--- src/rtl/snake_game_ctrl.sv ---
// Snake game sequencer: IDLE/PLAY/PAUSED/OVER control, speed-scaled movement strobe
// and reversal-safe direction arbitration for the snake datapath.
//
// state  | meaning
// IDLE   | datapath held in reset, waiting for btn_start
// PLAY   | moving: tick counter, direction and score live
// PAUSED | everything frozen until btn_pause/btn_start
// OVER   | collision seen, timed hold before returning to IDLE
module snake_game_ctrl #(
    parameter int DIV_W       = 24,
    parameter int BASE_DIV    = 10000000,
    parameter int STEP_DIV    = 250000,
    parameter int MIN_DIV     = 2500000,
    parameter int OVER_CYCLES = 200000000,
    parameter int SCORE_W     = 8
) (
    input  logic               CLK_100MHz,
    input  logic               Reset_n,
    input  logic               btn_start,
    input  logic               btn_pause,
    input  logic               btn_up,
    input  logic               btn_right,
    input  logic               btn_down,
    input  logic               btn_left,
    input  logic               gameOver,
    input  logic               apple_eaten,
    output logic [1:0]         dir,
    output logic               Go,
    output logic               game_reset,
    output logic               update_tick,
    output logic [1:0]         state,
    output logic [SCORE_W-1:0] score
);

    typedef enum logic [1:0] {
        IDLE   = 2'b00,
        PLAY   = 2'b01,
        PAUSED = 2'b10,
        OVER   = 2'b11
    } gameState_t;

    localparam int OVER_W = $clog2(OVER_CYCLES + 1);

    localparam logic [DIV_W-1:0]   BASE_P    = DIV_W'(BASE_DIV);
    localparam logic [DIV_W-1:0]   STEP_P    = DIV_W'(STEP_DIV);
    localparam logic [DIV_W-1:0]   MIN_P     = DIV_W'(MIN_DIV);
    // Smallest period that can still take a full step without dropping under the floor
    localparam logic [DIV_W:0]     STEP_OK   = (DIV_W+1)'(MIN_DIV) + (DIV_W+1)'(STEP_DIV);
    localparam logic [OVER_W-1:0]  OVER_LAST = OVER_W'(OVER_CYCLES - 1);
    localparam logic [SCORE_W-1:0] SCORE_MAX = '1;

    gameState_t        gameState;
    logic [DIV_W-1:0]  period;
    logic [DIV_W-1:0]  tickCnt;
    logic [OVER_W-1:0] overCnt;
    logic [1:0]        pendingDir;
    logic [1:0]        btnDir;
    logic              btnAny;

    assign state      = gameState;
    assign game_reset = (gameState == IDLE);

    always_comb begin
        btnAny = btn_up | btn_right | btn_down | btn_left;
        btnDir = 2'b11;
        if (btn_up)
            btnDir = 2'b00;
        else if (btn_right)
            btnDir = 2'b01;
        else if (btn_down)
            btnDir = 2'b10;
    end

    always_ff @(posedge CLK_100MHz) begin
        if (!Reset_n) begin
            gameState   <= IDLE;
            dir         <= 2'b01;
            pendingDir  <= 2'b01;
            Go          <= 1'b0;
            update_tick <= 1'b0;
            score       <= '0;
            period      <= BASE_P;
            tickCnt     <= '0;
            overCnt     <= '0;
        end else begin
            Go          <= 1'b0;
            update_tick <= 1'b0;
            case (gameState)
                IDLE: begin
                    if (btn_start) begin
                        gameState  <= PLAY;
                        Go         <= 1'b1;
                        score      <= '0;
                        period     <= BASE_P;
                        dir        <= 2'b01;
                        pendingDir <= 2'b01;
                        tickCnt    <= '0;
                    end
                end
                PLAY: begin
                    // Reversal is judged against the committed direction only
                    if (btnAny && (btnDir != (dir ^ 2'b10)))
                        pendingDir <= btnDir;
                    if (apple_eaten) begin
                        if (score != SCORE_MAX)
                            score <= score + 1'b1;
                        period <= ({1'b0, period} >= STEP_OK) ? (period - STEP_P) : MIN_P;
                    end
                    if (gameOver) begin
                        gameState <= OVER;
                        overCnt   <= '0;
                    end else if (btn_pause) begin
                        gameState <= PAUSED;
                    end else if (tickCnt >= (period - 1'b1)) begin
                        // >= catches a count already past a freshly shortened period
                        tickCnt     <= '0;
                        update_tick <= 1'b1;
                        dir         <= pendingDir;
                    end else begin
                        tickCnt <= tickCnt + 1'b1;
                    end
                end
                PAUSED: begin
                    if (btn_pause || btn_start)
                        gameState <= PLAY;
                end
                OVER: begin
                    if (btn_start || (overCnt == OVER_LAST))
                        gameState <= IDLE;
                    else
                        overCnt <= overCnt + 1'b1;
                end
                default: gameState <= IDLE;
            endcase
        end
    end

endmodule

--- config.mk ---
export PLATFORM = ihp-sg13g2
export DESIGN_NAME = snake_game_ctrl
export DESIGN_NICKNAME = d
export VERILOG_FILES = /design/src/rtl/snake_game_ctrl.sv
export SDC_FILE = /design/constraint.sdc
export NUM_CORES = 1
export LEC_CHECK = 0
export BUFFER_PORTS_ARGS = -buffer_cell sg13g2_buf_1
export CAP_MARGIN = 20
export CORE_ASPECT_RATIO = 0.6
export CORE_UTILIZATION = 66
export CTS_CLUSTER_DIAMETER = 100
export DETAILED_ROUTE_END_ITERATION = 8
export GPL_ROUTABILITY_DRIVEN = 0
export PLACE_DENSITY = 0.89
export REMOVE_ABC_BUFFERS = 1
export SETUP_SLACK_MARGIN = 0.4
export SYNTH_ARGS = -nofsm -noshare
export SYNTH_HDL_FRONTEND = slang
export SYNTH_SLANG_ARGS = --single-unit
--- constraint.sdc ---
create_clock -name CLK_100MHz -period 4.9 [get_ports CLK_100MHz]
set_input_delay 0.98 -clock CLK_100MHz [delete_from_list [all_inputs] [get_ports CLK_100MHz]]
set_output_delay 0.98 -clock CLK_100MHz [all_outputs]
set_load 0.05 [all_outputs]
==> results of run 1 <==
[power by group]
group | switching (mW) | internal, mW | total [mW]
registers | 0.00961 | 0.975 | 0.985
logic | 0.0795 | 0.0323 | 0.112
clock network | 0.228 | 0.493 | 0.721
total | 0.317 | 1.50 | 1.82
[layout make-up]
cell class	instances	area [um2]	share of cell area [%]
clock inverters	8	43.5	0.368
multi-input cells	545	5490	46.4
repair buffers	60	435	3.68
inverters	31	169	1.43
tie cells	88	639	5.39
flip-flops and latches	88	4310	36.4
clock buffers	17	749	6.33
[routing by layer]
metal   share of wire (%)  GRT usage (%)  up-vias
Metal1                  -              -     2678
Metal2                 46           25.0     2467
Metal3                 48           18.0      275
Metal4                6.0          0.220        9
Metal5              0.081              0        -
[cells in the mapped netlist]
library cell,number
buf_4,8
buf_2,6
nor4_2,5
nor2_2,20
a21oi_1,41
and3_1,7
and2_1,26
xor2_1,27
xnor2_1,23
nor2_1,90
buf_16,2
nor3_1,20
tiehi,1
nand4_1,23
or2_1,8
or3_1,3
buf_8,2
nand2_1,53
a22oi_1,19
nand2b_1,22
a21o_1,15
nor4_1,10
a221oi_1,12
mux2_1,7
o21ai_1,54
or4_1,7
inv_1,31
nand3_1,23
nor2b_1,12
and4_1,9
nor3_2,1
dfrbpq_1,88
nand3b_1,8
buf_1,49
[sequential cells by signal (all words and copies together) (netlist names)]
register	count
period	20
state	2
tickCnt	24
dir	2
score	8
update_tick	1
Go	1
overCnt	28
pendingDir	2
[layout by cell type (no fill, tap or decap), drive strengths merged]
master	instances
nand3	23
xor2	27
and2	26
inv	39
nand2	53
or2	8
and4	9
and3	7
mux2	7
nor2b	12
o21ai	54
nor2	110
a22oi	19
xnor2	23
a21oi	41
tiehi	88
a21o	15
nor4	15
dfrbpq	88
nand3b	8
nand2b	22
buf	77
or3	3
nor3	21
nand4	23
a221oi	12
or4	7
[worst paths after layout]
path | start | slack [ps] | endpoint | depth (start not counted)
setup / recovery | period[4]$_SDFFE_PN0P_ | 1890 | tickCnt[12]$_SDFFE_PN0P_ | 14
hold / removal | pendingDir[0]$_SDFFE_PN1P_ | 310 | dir[0]$_SDFFE_PN1P_ | 2
setup reg to reg | period[4]$_SDFFE_PN0P_ | 1890 | tickCnt[12]$_SDFFE_PN0P_ | 14
hold reg to reg | pendingDir[0]$_SDFFE_PN1P_ | 310 | dir[0]$_SDFFE_PN1P_ | 2
[worst max-delay path: cells and delay by family (launching register included)]
family / cells / cell delay [ps]
AO/OA/AOI/OAI: 3 / 470
AND/OR/NAND/NOR: 6 / 1110
buffers and inverters: 5 / 1080
flip-flops: 1 / 220
[metrics by stage]
| step | util, % | setup WS [ps] | area [um2] | total power [mW] | cells |
|---|---|---|---|---|---|
| floorplan | - | 2110 | 10600 | 1.06 | 752 |
| global placement | 71.4 | 2220 | 11000 | 1.09 | 812 |
| detailed placement | 71.4 | 2030 | 11000 | 1.10 | 812 |
| CTS | 76.6 | 1990 | 11800 | 1.82 | 837 |
| global route | 76.6 | 1730 | 11800 | 1.86 | 837 |
| finish | 76.6 | 1890 | 11800 | 1.82 | 837 |
[cell families after synthesis]
group | Yosys count
other | 1
flip-flops | 88
multiplexers | 7
XOR/XNOR | 50
AO/OA/AOI/OAI | 141
buffers and inverters | 98
AND/OR/NAND/NOR | 347
==> summary.md, run 1 <==
| Metric | Value |
|---|---|
| Setup violators final | `0` |
| ANT nets after route | `0` |
| Synth cell types | `34` |
| Worst-margin pin slew | `around 470 ps` |
| Crit path kind | `flop to flop` |
| Vias in the first global route | `~5300` |
| Largest net degree at the start of global routing | `17` |
| Fmax | `between 0.3 and 0.4 GHz` |
| Static Leak | `295 nW` |
| Top-area cell type share of the netlist area | `40.5%` |
| Fin crit share | `between 60% and 70%` |
| Hold WS | `just over 300 ps` |
| Port bufs | `24` |
| Nets | `841` |
| First-pass GRT wire length | `33.2 mm` |
| Ant. Diodes | `0` |
| Metal2 Wirelength | `roughly 9.7 mm` |
| Placed wire-length estimate | `about 16 mm` |
| CTS Hold Buffers Added | `0` |
| Synth Instances | `between 700 and 800` |
| Status | `complete, but fails checks` |
| Min cycle time layout | `between 3000 and 4000 ps` |
| RSZ-0062 raised after global routing | `no` |
| Crit Path Max Fanout | `8` |
| Syn Std Cell Area | `0.0106 mm2` |
| Slew HR | `81.3%` |
| Root buf cell | `buf_8` |
| DRT iter0 DRCs | `~450` |
| Initial antenna violation count | `0` |
| Register bit total from synthesis | `88` |
| Startpoint types | `flop` |
| CP max-delay cell | `nor4_2` |
| Post-CTS setup buffers | `0` |
| # IOs | `25` |
| CP required | `around 5100 ps` |
| H-tree levels | `4` |
| CP Capture Type | `flop` |
| Post-CTS Resized | `0` |
| Vias | `approximately 5400` |
| Post-synthesis xor/xnor area fraction | `under 10%` |
| Cell Chain, Critical Path | `buf_1 -> nor4_2 -> buf_1 -> buf_1 -> nand3_1 -> a21oi_1 -> o21ai_1 -> or4_1 -> nor4_2 -> nor3_2 -> o21ai_1 -> buf_1 -> buf_1 -> nor2_2` |
| Failing checks | `max-fanout violations` |
| Area of the die | `~0.027 mm2` |
| Clk Latency, worst-skew pair | `about 300 ps` |
| CP Data Arrival Time | `between 3000 and 4000 ps` |
| CORE AREA | `around 0.015 mm2` |
| Simple logic cell fraction of the synthesized area | `a little under a third` |
| Top cells by area in the synthesized netlist | `dfrbpq_1 (41%), nor2_1 (6.1%), o21ai_1 (4.6%)` |
| CTS Buffer Depth | `2` |
| Overflow after GRT | `0` |
| WL/cell | `~25 um` |
| Synth area leader | `dfrbpq_1` |
| Die W | `199 um` |
| TritonCTS clock tree | `built` |
| Seq/Total Area, Yosys | `40.5%` |
| GRT Resource Usage Total | `10.6%` |
| Std-Cell Rows | `25` |
| DRT Wirelength | `20.9 mm` |
| Avg Inst Size Synth | `14.5 um2` |
| Post-route DRC | `0` |
| Area growth syn-to-layout | `11.2%` |
| Clock Sinks | `between 80 and 90` |
| Hold Path Class | `flop to flop` |
| Via density | `~6.5` |
| Final setup TNS | `0 ps` |
| Tap cell count | `0` |
| Crit path top cell by count | `buf_1` |
| Pins Over Slew Limit | `0` |
| Ys Warns | `1` |
| Power Density | `154 mW/mm2` |
| Fill cells | `around 650` |
| Share of cells above drive strength 1 | `about 5%` |
| Main combinational cell family by area after synthesis | `simple AND/OR/NAND/NOR gates` |
| Die span in y | `133 um` |
| Clock Skews | `approximately 4.8 ps` |
| Worst VDD drop | `0.00378 V` |
| Crit-path max cell delay | `between 200 and 300 ps` |
| First-pass iteration count of the detailed router | `5` |
| Routed Metal4 length | `1.25 mm` |
| Reg clk slew, reported paths | `~30 ps` |
| Cts bufs inserted | `17` |
| Initial Utilization | `between 60% and 70%` |
| Hold Fails Final Rpt | `0` |
| Fraction of synthesized area in multiplexers | `1.19%` |
| Metal3 WL | `just under 10 mm` |
| Max Cap Violations | `0` |
| Post-synthesis compound-gate area fraction | `roughly 13%` |
| Max-fanout violation count | `1` |
(Power assumes the default switching activity.)
==> run 2, diff against run 1 <==
--- a/config.mk
+++ b/config.mk
@@ -8,11 +8,11 @@
 export BUFFER_PORTS_ARGS = -buffer_cell sg13g2_buf_1
 export CAP_MARGIN = 20
 export CORE_ASPECT_RATIO = 0.6
-export CORE_UTILIZATION = 66
+export CORE_UTILIZATION = 56
 export CTS_CLUSTER_DIAMETER = 100
 export DETAILED_ROUTE_END_ITERATION = 8
 export GPL_ROUTABILITY_DRIVEN = 0
-export PLACE_DENSITY = 0.89
+export PLACE_DENSITY = 0.8
 export REMOVE_ABC_BUFFERS = 1
 export SETUP_SLACK_MARGIN = 0.4
 export SYNTH_ARGS = -nofsm -noshare
==> constraint.sdc (replaced) <==
create_clock -name CLK_100MHz -period 2.51 [get_ports CLK_100MHz]
set_input_delay 0.502 -clock CLK_100MHz [delete_from_list [all_inputs] [get_ports CLK_100MHz]]
set_output_delay 0.502 -clock CLK_100MHz [all_outputs]
set_load 0.05 [all_outputs]
==> run 2 against run 1 <==
Net effect: the run still ends with max-fanout violations unresolved; sequential share of layout area decreased by 0.89 points; clock power increased by 96%; clock skew about the same; non-clock buffer count increased by 24; global-route usage decreased by 1.2 points; sequential power increased by 95%; worst setup slack got worse by 1500 ps; worst hold slack improved by 11 ps; routed wire length increased by 1.2%; via count decreased by 0.94%; register-to-register slack got worse by 1500 ps; highest routed layer unchanged.
==> summary.md, run 2 (synthesis results as in run 1) <==
| Metric | Value |
|---|---|
| Status | `complete, but fails checks (unchanged)` |
| Failing checks | `max-fanout violations (unchanged)` |
| Overflow after GRT | `0 (unchanged)` |
| Tot Pwr | `3.57 mW (was 1.82 mW)` |
| Slew HR | `85.5% (was 81.3%)` |
| Initial Utilization | `58.7% (was 68.8%)` |
| Max reg flops | `28 (unchanged)` |
| Crit path kind | `flop to flop (unchanged)` |
| Nets | `865 (was 841)` |
| H-tree levels | `4 (unchanged)` |
| Final Cell Area | `0.0122 mm2 (was 0.0118 mm2)` |
| Setup violators final | `0 (unchanged)` |
| Area growth syn-to-layout | `14.3% (was 11.2%)` |
| Die span in y | `142 um (was 133 um)` |
| DRT Wirelength | `21.2 mm (was 20.9 mm)` |
| Critical path launch point | `period[5]$_SDFFE_PN0P_ (was period[4]$_SDFFE_PN0P_)` |
| Largest register by flop count | `overCnt (unchanged)` |
| Min cycle time layout | `2080 ps (was 3010 ps)` |
| Die W | `213 um (was 199 um)` |
| Via density | `6.25 (was 6.49)` |
| Ant. Diodes | `0 (unchanged)` |
| Std-Cell Rows | `27 (was 25)` |
| DRT iter0 DRCs | `327 (was 445)` |
| Tap cell count | `0 (unchanged)` |
| Share of cells above drive strength 1 | `7.55% (was 5.14%)` |
| Area after DPL | `0.0111 mm2 (was 0.0110 mm2)` |
| CP Data Arrival Time | `2270 ps (was 3180 ps)` |
| First-pass GRT wire length | `33.1 mm (was 33.2 mm)` |
| CP required | `2690 ps (was 5070 ps)` |
| CP Capture Type | `flop (unchanged)` |
| CORE AREA | `0.0181 mm2 (was 0.0155 mm2)` |
| Static Leak | `437 nW (was 295 nW)` |
| Largest net degree at the start of global routing | `17 (unchanged)` |
| Commonest cells after routing, fill and taps aside | `nor2_1 (89), tiehi (88), dfrbpq_1 (82) (was nor2_1 (90), dfrbpq_1 (88), tiehi (88))` |
| Fin crit share | `83.0% (was 61.4%)` |
| R2r setup slk | `430 ps (was 1890 ps)` |
| Reg clk slew, reported paths | `30 ps (about the same)` |
| RSZ-0062 raised after global routing | `yes (was no)` |
| CTS Buffer Depth | `2 (unchanged)` |
| Max-fanout violation count | `1 (unchanged)` |
| Cts bufs inserted | `17 (unchanged)` |
| Most common cell after layout, fill and taps aside | `nor2_1 (unchanged)` |
| Fill cells | `886 (was 648)` |
| Vias | `5378 (was 5429)` |
| First-pass iteration count of the detailed router | `4 (was 5)` |
| Port bufs | `24 (unchanged)` |
| Pins Over Slew Limit | `0 (unchanged)` |
| R2R Path End | `tickCnt[14]$_SDFFE_PN0P_ (was tickCnt[12]$_SDFFE_PN0P_)` |
| Hold Fails Final Rpt | `0 (unchanged)` |
| Initial antenna violation count | `0 (unchanged)` |
| Reg2Reg Depth | `14 (unchanged)` |
| Area of the die | `0.0302 mm2 (was 0.0265 mm2)` |
| # IOs | `25 (unchanged)` |
| Layout Cells excl Fill | `861 (was 837)` |
| Worst VDD drop | `0.00372 V (was 0.00378 V)` |
| Max Cap Violations | `0 (unchanged)` |
| Clock Skews | `5.07 ps (was 4.85 ps)` |
| GRT Resource Usage Total | `9.37% (was 10.6%)` |
| Power Density | `294 mW/mm2 (was 154 mW/mm2)` |
| Root buf cell | `buf_8 (unchanged)` |
| TritonCTS clock tree | `built (unchanged)` |
| Clk Latency, worst-skew pair | `300 ps (about the same)` |
| Placed wire-length estimate | `16.4 mm (was 16.0 mm)` |
| Worst-margin pin slew | `365 ps (was 469 ps)` |
| R2R Path Start | `period[5]$_SDFFE_PN0P_ (was period[4]$_SDFFE_PN0P_)` |
| # placed instances | `815 (was 812)` |
| Startpoint types | `flop (unchanged)` |
| Crit Path Max Fanout | `5 (was 8)` |
| Hold WS | `319 ps (was 308 ps)` |
| Vias in the first global route | `5257 (was 5260)` |
| WL/cell | `24.6 um (was 25.0 um)` |
| Hold Path Class | `flop to flop (unchanged)` |
| Fmax | `0.480 GHz (was 0.333 GHz)` |
| End of the critical path | `tickCnt[14]$_SDFFE_PN0P_ (was tickCnt[12]$_SDFFE_PN0P_)` |
| Clock Sinks | `88 (unchanged)` |
| ANT nets after route | `0 (unchanged)` |
| Largest regs | `overCnt: 28 flops, tickCnt: 24 flops, period: 20 flops (unchanged)` |
| Post-route DRC | `0 (unchanged)` |
## run 2: changes by cell type in the layout (fill, tap and decap cells not counted), sizes merged
cell,delta
buf,+24
## run 2: where the power goes
| part | internal (mW) | total [mW] | switching, mW |
|---|---|---|---|
| registers | 1.91 | 1.92 | 0.0176 |
| logic | 0.0773 | 0.236 | 0.159 |
| clock network | 0.963 | 1.41 | 0.450 |
| total | 2.95 | 3.57 | 0.626 |
## run 2: how the worst min path moves through the flow
stage                                       end                       start  cells after the start
after floorplan             dir[1]$_SDFFE_PN0P_  pendingDir[1]$_SDFFE_PN0P_                      2
after global placement      dir[0]$_SDFFE_PN1P_  pendingDir[0]$_SDFFE_PN1P_                      2
after detailed placement    dir[0]$_SDFFE_PN1P_  pendingDir[0]$_SDFFE_PN1P_                      2
after CTS                   dir[0]$_SDFFE_PN1P_  pendingDir[0]$_SDFFE_PN1P_                      2
after global routing        dir[1]$_SDFFE_PN0P_  pendingDir[1]$_SDFFE_PN0P_                      2
final                     score[5]$_SDFFE_PN0P_       score[5]$_SDFFE_PN0P_                      2
## run 2: through the flow
stage | worst slack [ps] | setup TNS [ps] | utilization, %
after floorplan | -280 | -6640 | -
after detailed placement | 183 | 0 | 61.1
after global routing | 332 | 0 | 67.1
after global placement | 276 | 0 | 61.1
final | 426 | 0 | 67.1
after CTS | 414 | 0 | 65.8
## run 2: area by class of cell
| class | instances | area, um2 | share of cell area [%] |
|---|---|---|---|
| multi-input combinational | 545 | 5540 | 45.6 |
| clock inverter | 8 | 43.5 | 0.358 |
| sequential | 88 | 4320 | 35.5 |
| timing repair buffer | 84 | 702 | 5.77 |
| tie | 88 | 639 | 5.25 |
| inverter | 31 | 169 | 1.39 |
| clock buffer | 17 | 749 | 6.16 |
## run 2: what timing repair did
| action | CTS | global route |
|---|---|---|
| pin swaps | 3 | 16 |
| setup buffers | 5 | 16 |
| setup endpoints to repair | 25 | 32 |
| resized for setup | 4 | 22 |
| hold buffers | 0 | 0 |
## run 2: critical path, stage by stage, from the launching register on
cell and delay [ps]:
dfrbpq_2 200, buf_1 90, buf_1 100, nor4_2 130, buf_2 130, nand3_1 170
a22oi_1 130, o21ai_1 90, or4_1 250, nor4_2 180, nor3_2 80, o21ai_1 110
buf_4 150, buf_4 120, nor2_2 40
## run 2: layer usage
layer   routed length, um  up-vias  global-route usage [%]
Metal2               9770     2448                    20.5
Metal1                  -     2724                       -
Metal4                799        9                   0.135
Metal3              10500      197                    17.2
Metal5                 46        -                       0
==> run 3, diff against run 2 <==
--- a/config.mk
+++ b/config.mk
@@ -5,10 +5,11 @@
 export SDC_FILE = /design/constraint.sdc
 export NUM_CORES = 1
 export LEC_CHECK = 0
+export ABC_AREA = 1
 export BUFFER_PORTS_ARGS = -buffer_cell sg13g2_buf_1
 export CAP_MARGIN = 20
 export CORE_ASPECT_RATIO = 0.6
-export CORE_UTILIZATION = 56
+export CORE_UTILIZATION = 55
 export CTS_CLUSTER_DIAMETER = 100
 export DETAILED_ROUTE_END_ITERATION = 8
 export GPL_ROUTABILITY_DRIVEN = 0
==> constraint.sdc (replaced) <==
create_clock -name CLK_100MHz -period 1.8 [get_ports CLK_100MHz]
set_input_delay 0.36 -clock CLK_100MHz [delete_from_list [all_inputs] [get_ports CLK_100MHz]]
set_output_delay 0.36 -clock CLK_100MHz [all_outputs]
set_load 0.05 [all_outputs]
==> run 3 against run 2 <==
Net effect: the flow finishes with violations (max-fanout violations, negative setup slack); sequential share of layout area down 3.7 points; highest routed layer unchanged; first-iteration DRC count is 110% higher; clock skew increased by 1.7 ps.
==> summary.md, run 3 <==
| Metric | Value |
|---|---|
| Overflow after GRT | `0 (unchanged)` |
| Cts bufs inserted | `17 (unchanged)` |
| Prevailing post-synth register cell | `dfrbpq_1 (unchanged)` |
| H-tree levels | `4 (unchanged)` |
| Fill cells | `554 (was 886)` |
| Post-synthesis compound-gate area fraction | `9.34% (was 13.5%)` |
| First-pass GRT wire length | `33.6 mm (was 33.1 mm)` |
| Largest register by flop count | `overCnt (unchanged)` |
| Clk Latency, worst-skew pair | `300 ps (about the same)` |
| Vias | `6068 (was 5378)` |
| CORE AREA | `0.0165 mm2 (was 0.0181 mm2)` |
| Clock Skews | `6.75 ps (was 5.07 ps)` |
| Failing checks | `max-fanout violations, negative setup slack (was max-fanout violations)` |
| DRT iter0 DRCs | `702 (was 327)` |
| CTS Buffer Depth | `2 (unchanged)` |
| Most common cell after layout, fill and taps aside | `buf_1 (was nor2_1)` |
| Top-area cell type share of the netlist area | `46.0% (was 40.5%)` |
| Simple logic cell fraction of the synthesized area | `33.2% (was 30.1%)` |
| Worst VDD drop | `0.0295 V (was 0.00372 V)` |
| WL/cell | `24.2 um (was 24.6 um)` |
| Final setup TNS | `-22080 ps (was 0 ps)` |
| CP max-delay cell | `nand4_1 (was or4_1)` |
| Ant. Diodes | `0 (unchanged)` |
| Hold Path Class | `flop to flop (unchanged)` |
| TritonCTS clock tree | `built (unchanged)` |
| Via density | `5.88 (was 6.25)` |
| Area growth syn-to-layout | `45.3% (was 14.3%)` |
| Largest net degree at the start of global routing | `17 (unchanged)` |
| CP required | `1960 ps (was 2690 ps)` |
| Max-fanout violation count | `1 (unchanged)` |
| Post-synthesis xor/xnor area fraction | `3.57% (was 6.82%)` |
| Crit-path max cell delay | `200 ps (was 250 ps)` |
| DP Worst Slack | `-442 ps (was 183 ps)` |
| Top cells by count, synth | `nand2_1 (100), nor2_1 (100), inv_1 (96) (was nor2_1 (90), dfrbpq_1 (88), o21ai_1 (54))` |
| Fmax | `0.416 GHz (was 0.480 GHz)` |
| # IOs | `25 (unchanged)` |
| Crit Path Max Fanout | `5 (unchanged)` |
| Largest regs | `overCnt: 28 flops, tickCnt: 24 flops, period: 20 flops (unchanged)` |
| Area of the die | `0.0277 mm2 (was 0.0302 mm2)` |
| Static Leak | `299 nW (was 437 nW)` |
| DRT Wirelength | `25.0 mm (was 21.2 mm)` |
| Initial antenna violation count | `0 (unchanged)` |
| Power Density | `391 mW/mm2 (was 294 mW/mm2)` |
| Setup violators final | `67 (was 0)` |
| Crit path kind | `flop to flop (unchanged)` |
| Root buf cell | `buf_8 (unchanged)` |
| Initial Utilization | `56.7% (was 58.7%)` |
| First-pass iteration count of the detailed router | `5 (was 4)` |
| Synth Instances | `677 (was 732)` |
| Vias in the first global route | `5454 (was 5257)` |
| Fin util | `82.4% (was 67.1%)` |
| Die W | `203 um (was 213 um)` |
| Min cycle time layout | `2410 ps (was 2080 ps)` |
| R2r setup slk | `-610 ps (was 430 ps)` |
| Syn Std Cell Area | `0.00936 mm2 (was 0.0106 mm2)` |
| Fraction of synthesized area in multiplexers | `0% (was 1.19%)` |
| Seq/Total Area, Yosys | `46.0% (was 40.5%)` |
| Reg clk slew, reported paths | `30 ps (about the same)` |
| Placed wire-length estimate | `14.1 mm (was 16.4 mm)` |
| # placed instances | `905 (was 815)` |
| Hold WS | `313 ps (was 319 ps)` |
| Port bufs | `24 (unchanged)` |
| Avg Inst Size Synth | `13.8 um2 (was 14.5 um2)` |
| Nets | `1036 (was 865)` |
| Top cells by area in the synthesized netlist | `dfrbpq_1 (46%), nand2_1 (7.8%), nor2_1 (7.8%) (was dfrbpq_1 (41%), nor2_1 (6.1%), o21ai_1 (4.6%))` |
| Crit path top cell by count | `nand2_1` |
| Area after DPL | `0.0111 mm2 (about the same)` |
| Slew HR | `88.2% (was 85.5%)` |
| Synth area leader | `dfrbpq_1 (unchanged)` |
| Clock Sinks | `88 (unchanged)` |
| CTS Hold Buffers Added | `0 (unchanged)` |
| Hold Fails Final Rpt | `0 (unchanged)` |
| Worst-margin pin slew | `296 ps (was 365 ps)` |
| Register bit total from synthesis | `88 (unchanged)` |
| Fin crit share | `134% (was 83.0%)` |
| Max reg flops | `28 (unchanged)` |
| Status | `complete, but fails checks (unchanged)` |
| CP Capture Type | `flop (unchanged)` |
| Max Cap Violations | `0 (unchanged)` |
| Std-Cell Rows | `26 (was 27)` |
| Tap cell count | `0 (unchanged)` |
| Die span in y | `136 um (was 142 um)` |
| Final Cell Area | `0.0136 mm2 (was 0.0122 mm2)` |
| ANT nets after route | `0 (unchanged)` |
| Post-route DRC | `0 (unchanged)` |
| Pins Over Slew Limit | `0 (unchanged)` |
| GRT Resource Usage Total | `10.4% (was 9.37%)` |
| Setup slack after layout | `-606 ps (was 426 ps)` |
| Commonest cells after routing, fill and taps aside | `buf_1 (201), tiehi (88), inv_1 (84) (was nor2_1 (89), tiehi (88), dfrbpq_1 (82))` |
| Synth cell types | `33 (was 34)` |
| Tot Pwr | `5.32 mW (was 3.57 mW)` |
| Ys Warns | `1 (unchanged)` |
| RSZ-0062 raised after global routing | `yes (unchanged)` |
| Share of cells above drive strength 1 | `25.8% (was 7.55%)` |
| Main combinational cell family by area after synthesis | `simple AND/OR/NAND/NOR gates (unchanged)` |
| CP Data Arrival Time | `2570 ps (was 2270 ps)` |
| Startpoint types | `flop (unchanged)` |
| Layout Cells excl Fill | `1032 (was 861)` |
run 3: cell types whose count changed in the layout (fill, tap and decap cells not counted), sizes merged, moves of 23 or more:
| cell | delta |
|---|---|
| inv | +71 |
| nor3 | +31 |
| nand2 | +57 |
| buf | +175 |
| and2 | -23 |
| xor2 | -25 |
| o21ai | -27 |
run 3: cell type report:
type                       count  area (um2)  share of cell area [%]
inverter                     102         628                    4.61
clock buffer                  17         749                    5.51
timing repair buffer         259        2430                    17.9
multi-input combinational    470        4790                    35.2
sequential                    88        4330                    31.8
clock inverter                 8        43.5                   0.320
tie                           88         639                    4.69
run 3: cells by family after synthesis:
logic type	count (synthesis)
compound gates	90
other cells	1
buf+inv	118
flops	88
simple gates	357
xor+xnor	23
run 3: metal layers:
metal | part of all wire, % | up-vias | wire length (um) | track usage (%)
Metal1 | - | 2863 | - | -
Metal3 | 37 | 419 | 9300 | 15.0
Metal4 | 11 | 6 | 2820 | 0.509
Metal2 | 51 | 2780 | 12800 | 28.3
Metal5 | 0.096 | - | 24 | 0
run 3: critical path: cells and delay by family (launching register included):
family | cells | cell delay (ps)
simple gates | 23 | 1520
buf+inv | 4 | 380
compound gates | 2 | 200
flops | 1 | 190
run 3: final timing paths:
| path | depth (start not counted) | startpoint | endpoint |
|---|---|---|---|
| worst max-delay path | 29 | period[4]$_SDFFE_PN0P_ | dir[1]$_SDFFE_PN0P_ |
| worst min-delay path | 2 | score[1]$_SDFFE_PN0P_ | score[1]$_SDFFE_PN0P_ |
| worst max register to register | 29 | period[4]$_SDFFE_PN0P_ | dir[1]$_SDFFE_PN0P_ |
| worst min register to register | 2 | score[1]$_SDFFE_PN0P_ | score[1]$_SDFFE_PN0P_ |
run 3: power breakdown:
group	switching, mW	internal (mW)
clock network	0.671	1.34
registers	0.0248	2.68
logic	0.357	0.249
run 3: what timing repair did:
item,4_1_cts,5_1_grt
cloned,0,0
resized for setup,75,137
setup buffers,73,29
pin swaps,19,51
setup endpoints to repair,81,81
